`config.mk`:
```
export PLATFORM = ihp-sg13g2
export DESIGN_NAME = load_store_unit
export DESIGN_NICKNAME = d
export VERILOG_FILES = /design/src/rtl/load_store_unit.sv
export SDC_FILE = /design/constraint.sdc
export NUM_CORES = 1
export LEC_CHECK = 0
export BUFFER_PORTS_ARGS = -buffer_cell sg13g2_buf_4
export CORE_MARGIN = 20
export CORE_UTILIZATION = 30
export CTS_BUF_LIST = sg13g2_buf_8
export DETAILED_ROUTE_END_ITERATION = 8
export SLEW_MARGIN = 20
export SYNTH_ARGS = -nofsm -noshare
export SYNTH_HDL_FRONTEND = slang
export SYNTH_SLANG_ARGS = --single-unit
```
`constraint.sdc`:
```
create_clock -name clk -period 3.3 [get_ports clk]
set_input_delay 0.495 -clock clk [delete_from_list [all_inputs] [get_ports clk]]
set_output_delay 0.495 -clock clk [all_outputs]
set_load 0.05 [all_outputs]
```
`src/rtl/load_store_unit.sv`:
```
// load_store_unit: byte-serial load/store engine between a CPU request port
// and an 8-bit data memory. Loads and stores of 1, 2 or 4 bytes are moved
// one byte per cycle; load results are sign/zero-extended per RISC-V func3.
// Optional build macro: LSU_MISALIGN_TRAP_EN rejects misaligned halfword and
// word requests with resp_err instead of completing them byte-serially.
module load_store_unit #(
  parameter int ADDR_W = 8
) (
  input  logic              clk,
  input  logic              rst,
  input  logic              req_valid,
  output logic              req_ready,
  input  logic              req_read,
  input  logic [2:0]        req_func3,
  input  logic [ADDR_W-1:0] req_addr,
  input  logic [31:0]       req_wdata,
  output logic              resp_valid,
  output logic [31:0]       resp_rdata,
  output logic              resp_err,
  output logic [ADDR_W-1:0] mem_addr,
  output logic              mem_re,
  output logic              mem_we,
  output logic [7:0]        mem_wdata,
  input  logic [7:0]        mem_rdata
);

  typedef enum logic [1:0] {
    IDLE,
    XFER,
    RESP
  } state_t;

  state_t            state;
  logic              read_q;
  logic [2:0]        func3_q;
  logic [ADDR_W-1:0] addr_q;
  logic [31:0]       wdata_q;
  logic [1:0]        cnt;
  logic [31:0]       result;

  logic [31:0]       merged;
  logic              req_reject;
  logic              misalign;

  // Index of the final byte of a transfer (N-1) for a given width code.
  function automatic logic [1:0] last_idx(input logic [2:0] f3);
    case (f3[1:0])
      2'b00:   last_idx = 2'd0;
      2'b01:   last_idx = 2'd1;
      default: last_idx = 2'd3;
    endcase
  endfunction

  // Sign/zero extension of assembled load data.
  function automatic logic [31:0] extend(input logic [2:0] f3, input logic [31:0] d);
    case (f3)
      3'b000:  extend = {{24{d[7]}}, d[7:0]};
      3'b001:  extend = {{16{d[15]}}, d[15:0]};
      3'b010:  extend = d;
      3'b100:  extend = {24'd0, d[7:0]};
      3'b101:  extend = {16'd0, d[15:0]};
      default: extend = '0;
    endcase
  endfunction

  // Request legality: unsupported width codes and, optionally, misalignment.
  always_comb begin
    misalign = 1'b0;
`ifdef LSU_MISALIGN_TRAP_EN
    if (req_func3[1:0] == 2'b01)
      misalign = req_addr[0];
    else if (req_func3[1:0] == 2'b10)
      misalign = (req_addr[1:0] != 2'b00);
`endif
    if (req_read)
      req_reject = !(req_func3 inside {3'b000, 3'b001, 3'b010, 3'b100, 3'b101});
    else
      req_reject = !(req_func3 inside {3'b000, 3'b001, 3'b010});
    req_reject = req_reject | misalign;
  end

  // Load result with the byte arriving this cycle merged in, so the final
  // byte can be extended straight into the registered response.
  always_comb begin
    merged = result;
    if (read_q)
      merged[{cnt, 3'b000} +: 8] = mem_rdata;
  end

  // Memory strobes and ready are decoded from registered state only.
  always_comb begin
    req_ready = (state == IDLE) && !rst;
    mem_re    = (state == XFER) && read_q;
    mem_we    = (state == XFER) && !read_q;
    mem_addr  = '0;
    mem_wdata = '0;
    if (state == XFER) begin
      mem_addr  = addr_q + ADDR_W'(cnt);
      mem_wdata = wdata_q[{cnt, 3'b000} +: 8];
    end
  end

  // Main FSM with registered response outputs.
  always_ff @(posedge clk or posedge rst) begin
    if (rst) begin
      state      <= IDLE;
      read_q     <= 1'b0;
      func3_q    <= '0;
      addr_q     <= '0;
      wdata_q    <= '0;
      cnt        <= '0;
      result     <= '0;
      resp_valid <= 1'b0;
      resp_err   <= 1'b0;
      resp_rdata <= '0;
    end else begin
      case (state)
        IDLE: begin
          if (req_valid) begin
            read_q  <= req_read;
            func3_q <= req_func3;
            addr_q  <= req_addr;
            wdata_q <= req_wdata;
            cnt     <= '0;
            result  <= '0;
            if (req_reject) begin
              state      <= RESP;
              resp_valid <= 1'b1;
              resp_err   <= 1'b1;
              resp_rdata <= '0;
            end else begin
              state <= XFER;
            end
          end
        end
        XFER: begin
          if (read_q)
            result <= merged;
          cnt <= cnt + 2'd1;
          if (cnt == last_idx(func3_q)) begin
            state      <= RESP;
            resp_valid <= 1'b1;
            resp_err   <= 1'b0;
            resp_rdata <= read_q ? extend(func3_q, merged) : '0;
          end
        end
        RESP: begin
          state      <= IDLE;
          resp_valid <= 1'b0;
          resp_err   <= 1'b0;
          resp_rdata <= '0;
        end
        default: begin
          state      <= IDLE;
          resp_valid <= 1'b0;
          resp_err   <= 1'b0;
          resp_rdata <= '0;
        end
      endcase
    end
  end

endmodule

```
==> results of run 1 <==
final cells by class:
class | count | area, um2
Sequential cell | 114 | 5580
Inverter | 24 | 132
Multi-Input combinational cell | 313 | 4020
Clock inverter | 14 | 76.2
Clock buffer | 49 | 1160
Fill cell | 2087 | 20800
Timing Repair Buffer | 163 | 1960
cell families after synthesis:
kind of cell | synth area share
compound gates | 0.0525
xor+xnor | 0.0126
buf+inv | 0.0758
flops | 0.538
mux | 0.207
simple gates | 0.115
per-layer routing:
metal / routed length [um] / up-vias / GRT usage
Metal1: - / 2163 / -
Metal4: 387 / 0 / 0.000859
Metal2: 12500 / 1974 / 0.152
Metal3: 8770 / 61 / 0.0865
Metal5: 0 / - / 0
layout by cell type, fill, tap and decap left out, drive strengths merged, types with 2 or more instances in the layout:
cell and n:
buf 212, dfrbpq 114, mux2 101, nand2 79, inv 38, o21ai 28, a22oi 19, nand4 19
nor2 14, and2 11, mux4 8, xor2 5, xnor2 4, nand2b 4, a21o 3, a21oi 3
nor2b 3, nor3 3, nand3 2, nor4 2
registers in the layout, indices dropped and copies added (netlist names):
signal,flops
wdata_q,32
state,2
resp_rdata,32
func3_q,3
read_q,1
result,32
cnt,2
addr_q,8
resp_valid,1
resp_err,1
per-stage QoR:
step / instance area [um2] / instances / power [W] / utilization
6_report: 12900 / 677 / 0.00594 / 0.383
5_1_grt: 12900 / 677 / 0.00621 / 0.383
3_3_place_gp: 11700 / 614 / 0.00431 / 0.347
2_1_floorplan: 10400 / 493 / 0.00412 / -
3_5_place_dp: 11700 / 614 / 0.00436 / 0.347
4_1_cts: 12900 / 677 / 0.00597 / 0.383
critical path: cells and delay by family, from the launching register on:
family | cells | cell delay, ps
AO/OA/AOI/OAI | 1 | 250
flip-flops | 1 | 260
AND/OR/NAND/NOR | 3 | 320
XOR/XNOR | 1 | 120
buffers and inverters | 2 | 310
final timing paths:
path / from / endpoint / slack [ps]
max: cnt[1] / mem_addr[5] / 1240
min: resp_rdata[4] / resp_rdata[4] / 290
max reg2reg: cnt[0] / resp_rdata[31] / 1470
min reg2reg: resp_rdata[4] / resp_rdata[4] / 290
max in group asynchronous: rst / result[11] / 1940
min in group asynchronous: rst / result[4] / 550
report_power, final:
part / internal, W / switching [W]
logic: 0.000822 / 0.000847
clock network: 0.00110 / 0.000507
registers: 0.00247 / 0.000201
total: 0.00439 / 0.00156
==> impl_metrics.toml, run 1 <==
[cts]
postCtsSetupBuffers = 0
hold_buffers = 0
h-tree-depth = 5
clk_pin_slew_ps = 20
ctsResizeCount = 0
cts_root_buf = "buf_8"
clockBufferDepth = 3
cts_buffers = 49
cts_tree = "done"
insertion_delay_ps = 300
cts.sinks = 114

[timing]
fin_crit_sh = 0.623
max_freq_mhz = 486
holdWs_ps = 286
report.final.slew_viol_count = 0
tightest_slew_ps = 461
finalCriticalPeriod_ps = 2060
finalSetupTns_ps = 0
clock-skew-final_ps = 6.63
rsz0062_at_grt = "false"
drv_fanout = 1
slew_headroom = 0.816
setup_viol = 0
worst_slack_ps = 1240
hold_violations = 0

[outcome]
violations = "fanout limit"
status = "finished, violations left"

[die]
start_util = 0.308
die_h_um = 226
dieArea_mm2 = 0.0511
core_mm2 = 0.0337
tapCellCount = 0
die_x_um = 226
io_pins = 108
rows = 48

[critical_path]
crit_type = "flip-flop to output port"
crit_path_frequent_cell = "nor2_1"
slowest_delay_ps = 260
start_kind = "flip-flop"
crit_path_top_delay_cell = "dfrbpq_1"
cp-end-kind = "output port"
worstPathCellList = "buf_1 > nor2_1 > o21ai_1 > nand4_1 > xor2_1 > nor2_1 > buf_4"
crit_required_ps = 2800
arrival_ps = 1560
worst_r2r_path_depth = 7
path_max_fanout = 8

[yosys]
synthesis.area_mm2 = 0.0104
yosys.area.top_type = "dfrbpq_1"
ys_ff_latch = 114
seq_area_frac_synth = 0.538
yosys-top-cells-area = "dfrbpq_1 54%, mux2_1 17%, nand2_1 5.5%"
postSynthCellCount = 493
synthesis.nets = 548
yosysMostFrequentCell = "dfrbpq_1"
ys_types = 37
synthTopCellsByCount = "114 x dfrbpq_1, 96 x mux2_1, 78 x nand2_1"
synth_warnings = 1
yosysTopAreaCellShare = 0.538
synthFlopType = "dfrbpq_1"
syn_area_per_cell_um2 = 21.1

[global_routing]
overflow = 0
track_usage = 0.0579
antenna_found_initial = 0
grt_max_degree = 17
grt_first_pass_wirelength_mm = 33.5
grt_pass1_vias = 4661

[cells_and_area]
syn2layout_area_growth_pct = 24.4
diodes = 0
final_nets = 720
drive_gt1_frac = 0.248

[worst_hold_path]
hold_class = "flip-flop to flip-flop"
hold_path_depth = 2

[placement]
place.gp.congestion = 0.498
preCtsSetupSlack_ps = 1400
hpwl_mm = 17.0
port_buffers = 107

[route]
drc = 0
first_iter_violations = 157
dr.pass1.iters = 4
wl_per_cell_um = 31.9
num_vias = 4198
ant_nets = 0
viasPerCell = 6.20
wirelength_mm = 21.6

[power]
power_density_mw_per_mm2 = 460
p_leak_nw = 1390
ir_drop_uv = 7460

[job]
cap_violations = 0
Power figures use the tool's default switching activity.
==> run 2: changes to the inputs <==
--- a/config.mk
+++ b/config.mk
@@ -5,6 +5,7 @@
 export SDC_FILE = /design/constraint.sdc
 export NUM_CORES = 1
 export LEC_CHECK = 0
+export ABC_AREA = 1
 export BUFFER_PORTS_ARGS = -buffer_cell sg13g2_buf_4
 export CORE_MARGIN = 20
 export CORE_UTILIZATION = 30
==> constraint.sdc (replaced) <==
create_clock -name clk -period 1.97 [get_ports clk]
set_input_delay 0.2955 -clock clk [delete_from_list [all_inputs] [get_ports clk]]
set_output_delay 0.2955 -clock clk [all_outputs]
set_load 0.05 [all_outputs]
==> run 2 against run 1 <==
Compared with the run above: the flow still finishes with violations (fanout limit); synthesized cell count up 20%; global-route usage up 0.072 points; cell area down 0.28%; worst hold slack worse by 110 ps; setup slack worse by 1100 ps; sequential cell count unchanged; first-iteration DRC count down 3.8%; largest power group unchanged; count of clock-buffer cells in the layout unchanged; non-clock buffer count up 16; sequential power up 76%; combinational power up 88%; synthesized area down 4.2%.
==> impl_metrics.toml, run 2 <==
[route]
wl_metal2_mm = 10.7
drc = 0
dr.pass1.iters = 4
metal4WireLength_um = 367
wl_metal3_mm = 9.78
wirelength_mm = 20.9
ant_nets = 0
viasPerCell = 5.54
first_iter_violations = 151
wl_per_cell_um = 26.1
num_vias = 4441

[worst_hold_path]
hold_class = "input pin to flip-flop"
min_from = "req_wdata[12]"
hold_path_depth = 3
hold_end = "wdata_q[12]"

[critical_path]
r2r-start = "cnt[0]"
r2r-end = "resp_rdata[9]"
crit_path_frequent_cell = "buf_1"
path_max_fanout = 8
cp-end-kind = "output port"
rrSetupSlack_ps = 360
start_kind = "flip-flop"
crit_path_top_delay_cell = "dfrbpq_1"
crit_type = "flip-flop to output port"
worst_r2r_path_depth = 9
slowest_delay_ps = 220
worstPathCellList = "buf_1 > nand2_1 > buf_1 > o21ai_1 > a221oi_1 > nor2_1 > buf_4"
crit_required_ps = 1670
arrival_ps = 1510

[yosys]
yosys-top-cells-area = "dfrbpq_1 56%, o21ai_1 9.5%, mux2_1 5.6%"
ys_ff_latch = 114
syn_area_per_cell_um2 = 16.8
postSynthCellCount = 594
synthTopCellsByCount = "114 x dfrbpq_1, 104 x o21ai_1, 69 x nor2_1"
synthesis.area_mm2 = 0.00996
yosysMostFrequentCell = "dfrbpq_1"
ys_types = 28
synthesis.nets = 649
synth_warnings = 1
synthFlopType = "dfrbpq_1"
yosysTopAreaCellShare = 0.561
seq_area_frac_synth = 0.561
yosys.area.top_type = "dfrbpq_1"

[global_routing]
track_usage = 0.0586
grt_pass1_vias = 4846
overflow = 0
grt_first_pass_wirelength_mm = 32.7
antenna_found_initial = 0
grt_max_degree = 17

[die]
rows = 47
tapCellCount = 0
io_pins = 108
dieArea_mm2 = 0.0494
die_x_um = 222
core_mm2 = 0.0323
start_util = 0.308
die_h_um = 222

[cells_and_area]
final_cell_area_mm2 = 0.0129
final_cell_mix = "113 x dfrbpq_1, 107 x buf_4, 104 x o21ai_1"
top_regs = "resp_rdata (32), result (32), wdata_q (32)"
final_common_cell = "dfrbpq_1"
drive_gt1_frac = 0.228
stdcell_count = 801
fill_cells = 1999
syn2layout_area_growth_pct = 29.5
diodes = 0
final_nets = 844

[timing]
rsz0062_at_grt = "false"
tightest_slew_ps = 304
report.final.slew_viol_count = 0
hold_violations = 0
fin_crit_sh = 0.915
slew_headroom = 0.879
drv_fanout = 1
finalCriticalPeriod_ps = 1800
holdWs_ps = 173
finalSetupTns_ps = 0
clock-skew-final_ps = 6.42
max_freq_mhz = 555
setup_viol = 0

[power]
switching_share = 0.293
p_int_w = 0.00744
p_switching_w = 0.00309
ir_drop_uv = 10600
pwr-share-clk = 0.254
power_density_mw_per_mm2 = 817
p_leak_nw = 1310
p_seq_frac = 0.447
report.power.total_w = 0.0105
combPwrFrac = 0.298

[cts]
cts_tree = "done"
insertion_delay_ps = 300
cts_buffers = 49
h-tree-depth = 5
cts_root_buf = "buf_8"
hold_buffers = 0
clockBufferDepth = 3
clk_pin_slew_ps = 20
cts.sinks = 114

[outcome]
status = "finished, violations left"
violations = "fanout limit"

[placement]
dp_cells = 732
port_buffers = 107
hpwl_mm = 16.5
placed_area_mm2 = 0.0116
place.gp.congestion = 0.555

[job]
cap_violations = 0
[run 2: worst max path at each step]
stage	slack [ps]	from	end
floorplan	440	cnt[0]	mem_addr[5]
global placement	410	req_read	resp_rdata[11]
detailed placement	370	req_read	resp_rdata[26]
CTS	150	cnt[1]	mem_addr[7]
global route	20	cnt[0]	mem_wdata[3]
finish	170	cnt[0]	mem_wdata[3]
[run 2: what timing repair did]
item	4_1_cts	5_1_grt
setup buffers	0	6
gates resized for setup	0	1
endpoints found under the setup margin	0	1
[run 2: cell type report]
| cell class | instances | area [um2] | area share |
|---|---|---|---|
| clock buffers | 49 | 1160 | 0.0897 |
| flip-flops and latches | 114 | 5590 | 0.433 |
| repair buffers | 179 | 2080 | 0.161 |
| clock inverters | 14 | 76.2 | 0.00591 |
| multi-input cells | 375 | 3600 | 0.279 |
| inverters | 70 | 392 | 0.0304 |
[run 2: power groups by stage]
| stage | Sequential (W) | Combinational [W] | Clock, W |
|---|---|---|---|
| 5_1_grt | 0.00479 | 0.00347 | 0.00283 |
| 3_3_place_gp | 0.00473 | 0.00314 | 0 |
| 6_report | 0.00471 | 0.00314 | 0.00268 |
| 4_1_cts | 0.00472 | 0.00318 | 0.00271 |
| 3_5_place_dp | 0.00474 | 0.00316 | 0 |
| 2_1_floorplan | 0.00497 | 0.00191 | 0 |
[run 2: metal layers]
layer / GRT usage / vias to the layer above / share of wire
Metal5: 0 / - / 0
Metal4: 0 / 0 / 0.018
Metal3: 0.102 / 42 / 0.47
Metal2: 0.136 / 1955 / 0.51
Metal1: - / 2444 / -
[run 2: per-stage QoR]
step	setup slack (ps)	utilization
2_1_floorplan	442	-
3_3_place_gp	410	0.359
3_5_place_dp	374	0.359
4_1_cts	151	0.397
5_1_grt	15.9	0.399
6_report	168	0.399
[run 2: cell families (layout without fill, tap and decap cells)]
kind of cell              count (synthesis)  after routing  share of synthesized area
and+or+nand+nor                         174            174                      0.139
AOI/OAI and AO/OA                       168            168                      0.163
DFF                                     114            114                      0.561
buffers and inverters                   105            312                     0.0776
muxes                                    31             31                     0.0565
xor gates and xnor gates                  2              2                    0.00292
[run 2: worst max-delay path, delay by kind of cell, from the launching register on]
kind            cells  cell delay, ps
compound gates      2             250
buf+inv             3             500
flops               1             220
simple gates        2             250
==> run 3: changes to the inputs <==
--- a/config.mk
+++ b/config.mk
@@ -7,10 +7,14 @@
 export LEC_CHECK = 0
 export ABC_AREA = 1
 export BUFFER_PORTS_ARGS = -buffer_cell sg13g2_buf_4
+export CELL_PAD_IN_SITES_DETAIL_PLACEMENT = 1
+export CELL_PAD_IN_SITES_GLOBAL_PLACEMENT = 2
 export CORE_MARGIN = 20
 export CORE_UTILIZATION = 30
 export CTS_BUF_LIST = sg13g2_buf_8
+export CTS_CLUSTER_SIZE = 8
 export DETAILED_ROUTE_END_ITERATION = 8
+export PLACE_DENSITY_LB_ADDON = 0.1
 export SLEW_MARGIN = 20
 export SYNTH_ARGS = -nofsm -noshare
 export SYNTH_HDL_FRONTEND = slang
==> run 3 against run 2 <==
Compared with the run above: first-iteration DRC count fell by 29%; die area is the same; the run still ends with fanout limit unresolved; register-to-register slack barely moved; combinational power rose by 3%; routed wire length grew 12%; critical path type unchanged; critical path depth up 2; worst hold slack hardly changed; maximum frequency is 1.8% lower; via count increased by 3.5%; sequential cell count unchanged; clock power barely moved; core utilization is 0.13 points higher.
==> impl_metrics.toml, run 3 (synthesized netlist as in run 2, its figures left out) <==
[critical_path]
arrival_ps = 1540
cp-end-kind = "output port"
path_max_fanout = 6
start_kind = "flip-flop"
rrSetupSlack_ps = 350
crit_required_ps = 1670
crit_type = "flip-flop to output port"

[placement]
place.gp.congestion = 0.543
port_buffers = 107
dp_cells = 734
placed_area_mm2 = 0.0117
hpwl_mm = 18.1
preCtsSetupSlack_ps = 306

[job]
cap_violations = 0

[global_routing]
grt_first_pass_wirelength_mm = 36.3
track_usage = 0.0654
antenna_found_initial = 0
grt_pass1_vias = 5235
overflow = 0
grt_max_degree = 17

[timing]
finalCriticalPeriod_ps = 1840
drv_fanout = 1
setup_viol = 0
worst_slack_ps = 134
max_freq_mhz = 545
report.final.slew_viol_count = 0
hold_violations = 0
clock-skew-final_ps = 6.25
slew_headroom = 0.805
fin_crit_sh = 0.932
tightest_slew_ps = 489

[cts]
cts_root_buf = "buf_8"
clk_pin_slew_ps = 20
cts.sinks = 114
h-tree-depth = 5
hold_buffers = 0
clockBufferDepth = 3
cts_buffers = 49
insertion_delay_ps = 300
cts_tree = "done"

[cells_and_area]
final_common_cell = "dfrbpq_1"
syn2layout_area_growth_pct = 29.9
final_cell_area_mm2 = 0.0129
drive_gt1_frac = 0.235
final_cell_mix = "113 x dfrbpq_1, 108 x buf_4, 104 x o21ai_1"
final_nets = 844
top_regs = "resp_rdata (32), result (32), wdata_q (32)"
diodes = 0
stdcell_count = 801

[die]
core_mm2 = 0.0323
start_util = 0.308
die_x_um = 222
rows = 47
tapCellCount = 0
dieArea_mm2 = 0.0494
die_h_um = 222
io_pins = 108

[outcome]
violations = "fanout limit"
status = "finished, violations left"

[power]
power_density_mw_per_mm2 = 824
p_leak_nw = 1230
ir_drop_uv = 51700

[route]
wl_per_cell_um = 29.2
first_iter_violations = 107
num_vias = 4595
wirelength_mm = 23.4
ant_nets = 0
drc = 0
viasPerCell = 5.74
dr.pass1.iters = 4

[worst_hold_path]
hold_class = "input pin to flip-flop"
==> run 3: worst max-delay path: stages, from the launching register on <==
cell	delay (ps)
dfrbpq_2	220
buf_2	120
nand2_2	80
o21ai_1	150
nand3_1	140
nor3_2	180
nand2_2	80
nand2b_1	50
nor2b_2	100
buf_4	130
==> run 3: cell type report <==
type / instances / area [um2]
repair buffers: 179 / 2120
inverters: 70 / 392
flip-flops and latches: 114 / 5590
multi-input cells: 375 / 3600
clock inverters: 14 / 76.2
fillers: 2279 / 19400
clock buffers: 49 / 1160
==> run 3: path summary, 6_finish.rpt <==
path / cells past startpoint / startpoint / end
min in group asynchronous: 2 / rst / addr_q[3]
worst max-delay path: 9 / cnt[0] / mem_addr[7]
max in group asynchronous: 4 / rst / resp_rdata[15]
worst min register to register: 2 / resp_rdata[4] / resp_rdata[4]
worst max register to register: 12 / state[1] / resp_rdata[25]
worst min-delay path: 3 / req_addr[5] / addr_q[5]
==> run 3: report_power, final <==
part / switching (W) / internal, W
sequential: 0.000315 / 0.00441
clock: 0.000860 / 0.00184
combinational: 0.00199 / 0.00124
==> run 3: metal layers <==
layer / global-route usage / vias to the layer above / wire, um
Metal3: 0.115 / 23 / 11400
Metal5: 0 / - / 3
Metal2: 0.150 / 2126 / 11900
Metal1: - / 2444 / -
Metal4: 0 / 2 / 105
==> run 3: repair_timing <==
item / 4_1_cts / 5_1_grt
resized for setup: 1 / 1
setup buffers: 3 / 1
pin swaps: 3 / 2
endpoints found under the setup margin: 2 / 4
hold endpoints to repair: 0 / 0
==> run 3: metrics by stage <==
stage	hold WS [ps]	total power, W	utilization	setup TNS [ps]
floorplan	270	0.00688	-	0
global placement	281	0.00796	0.361	0
detailed placement	283	0.00803	0.361	0
CTS	149	0.0108	0.400	0
global route	152	0.0113	0.400	-25.5
finish	173	0.0107	0.400	0
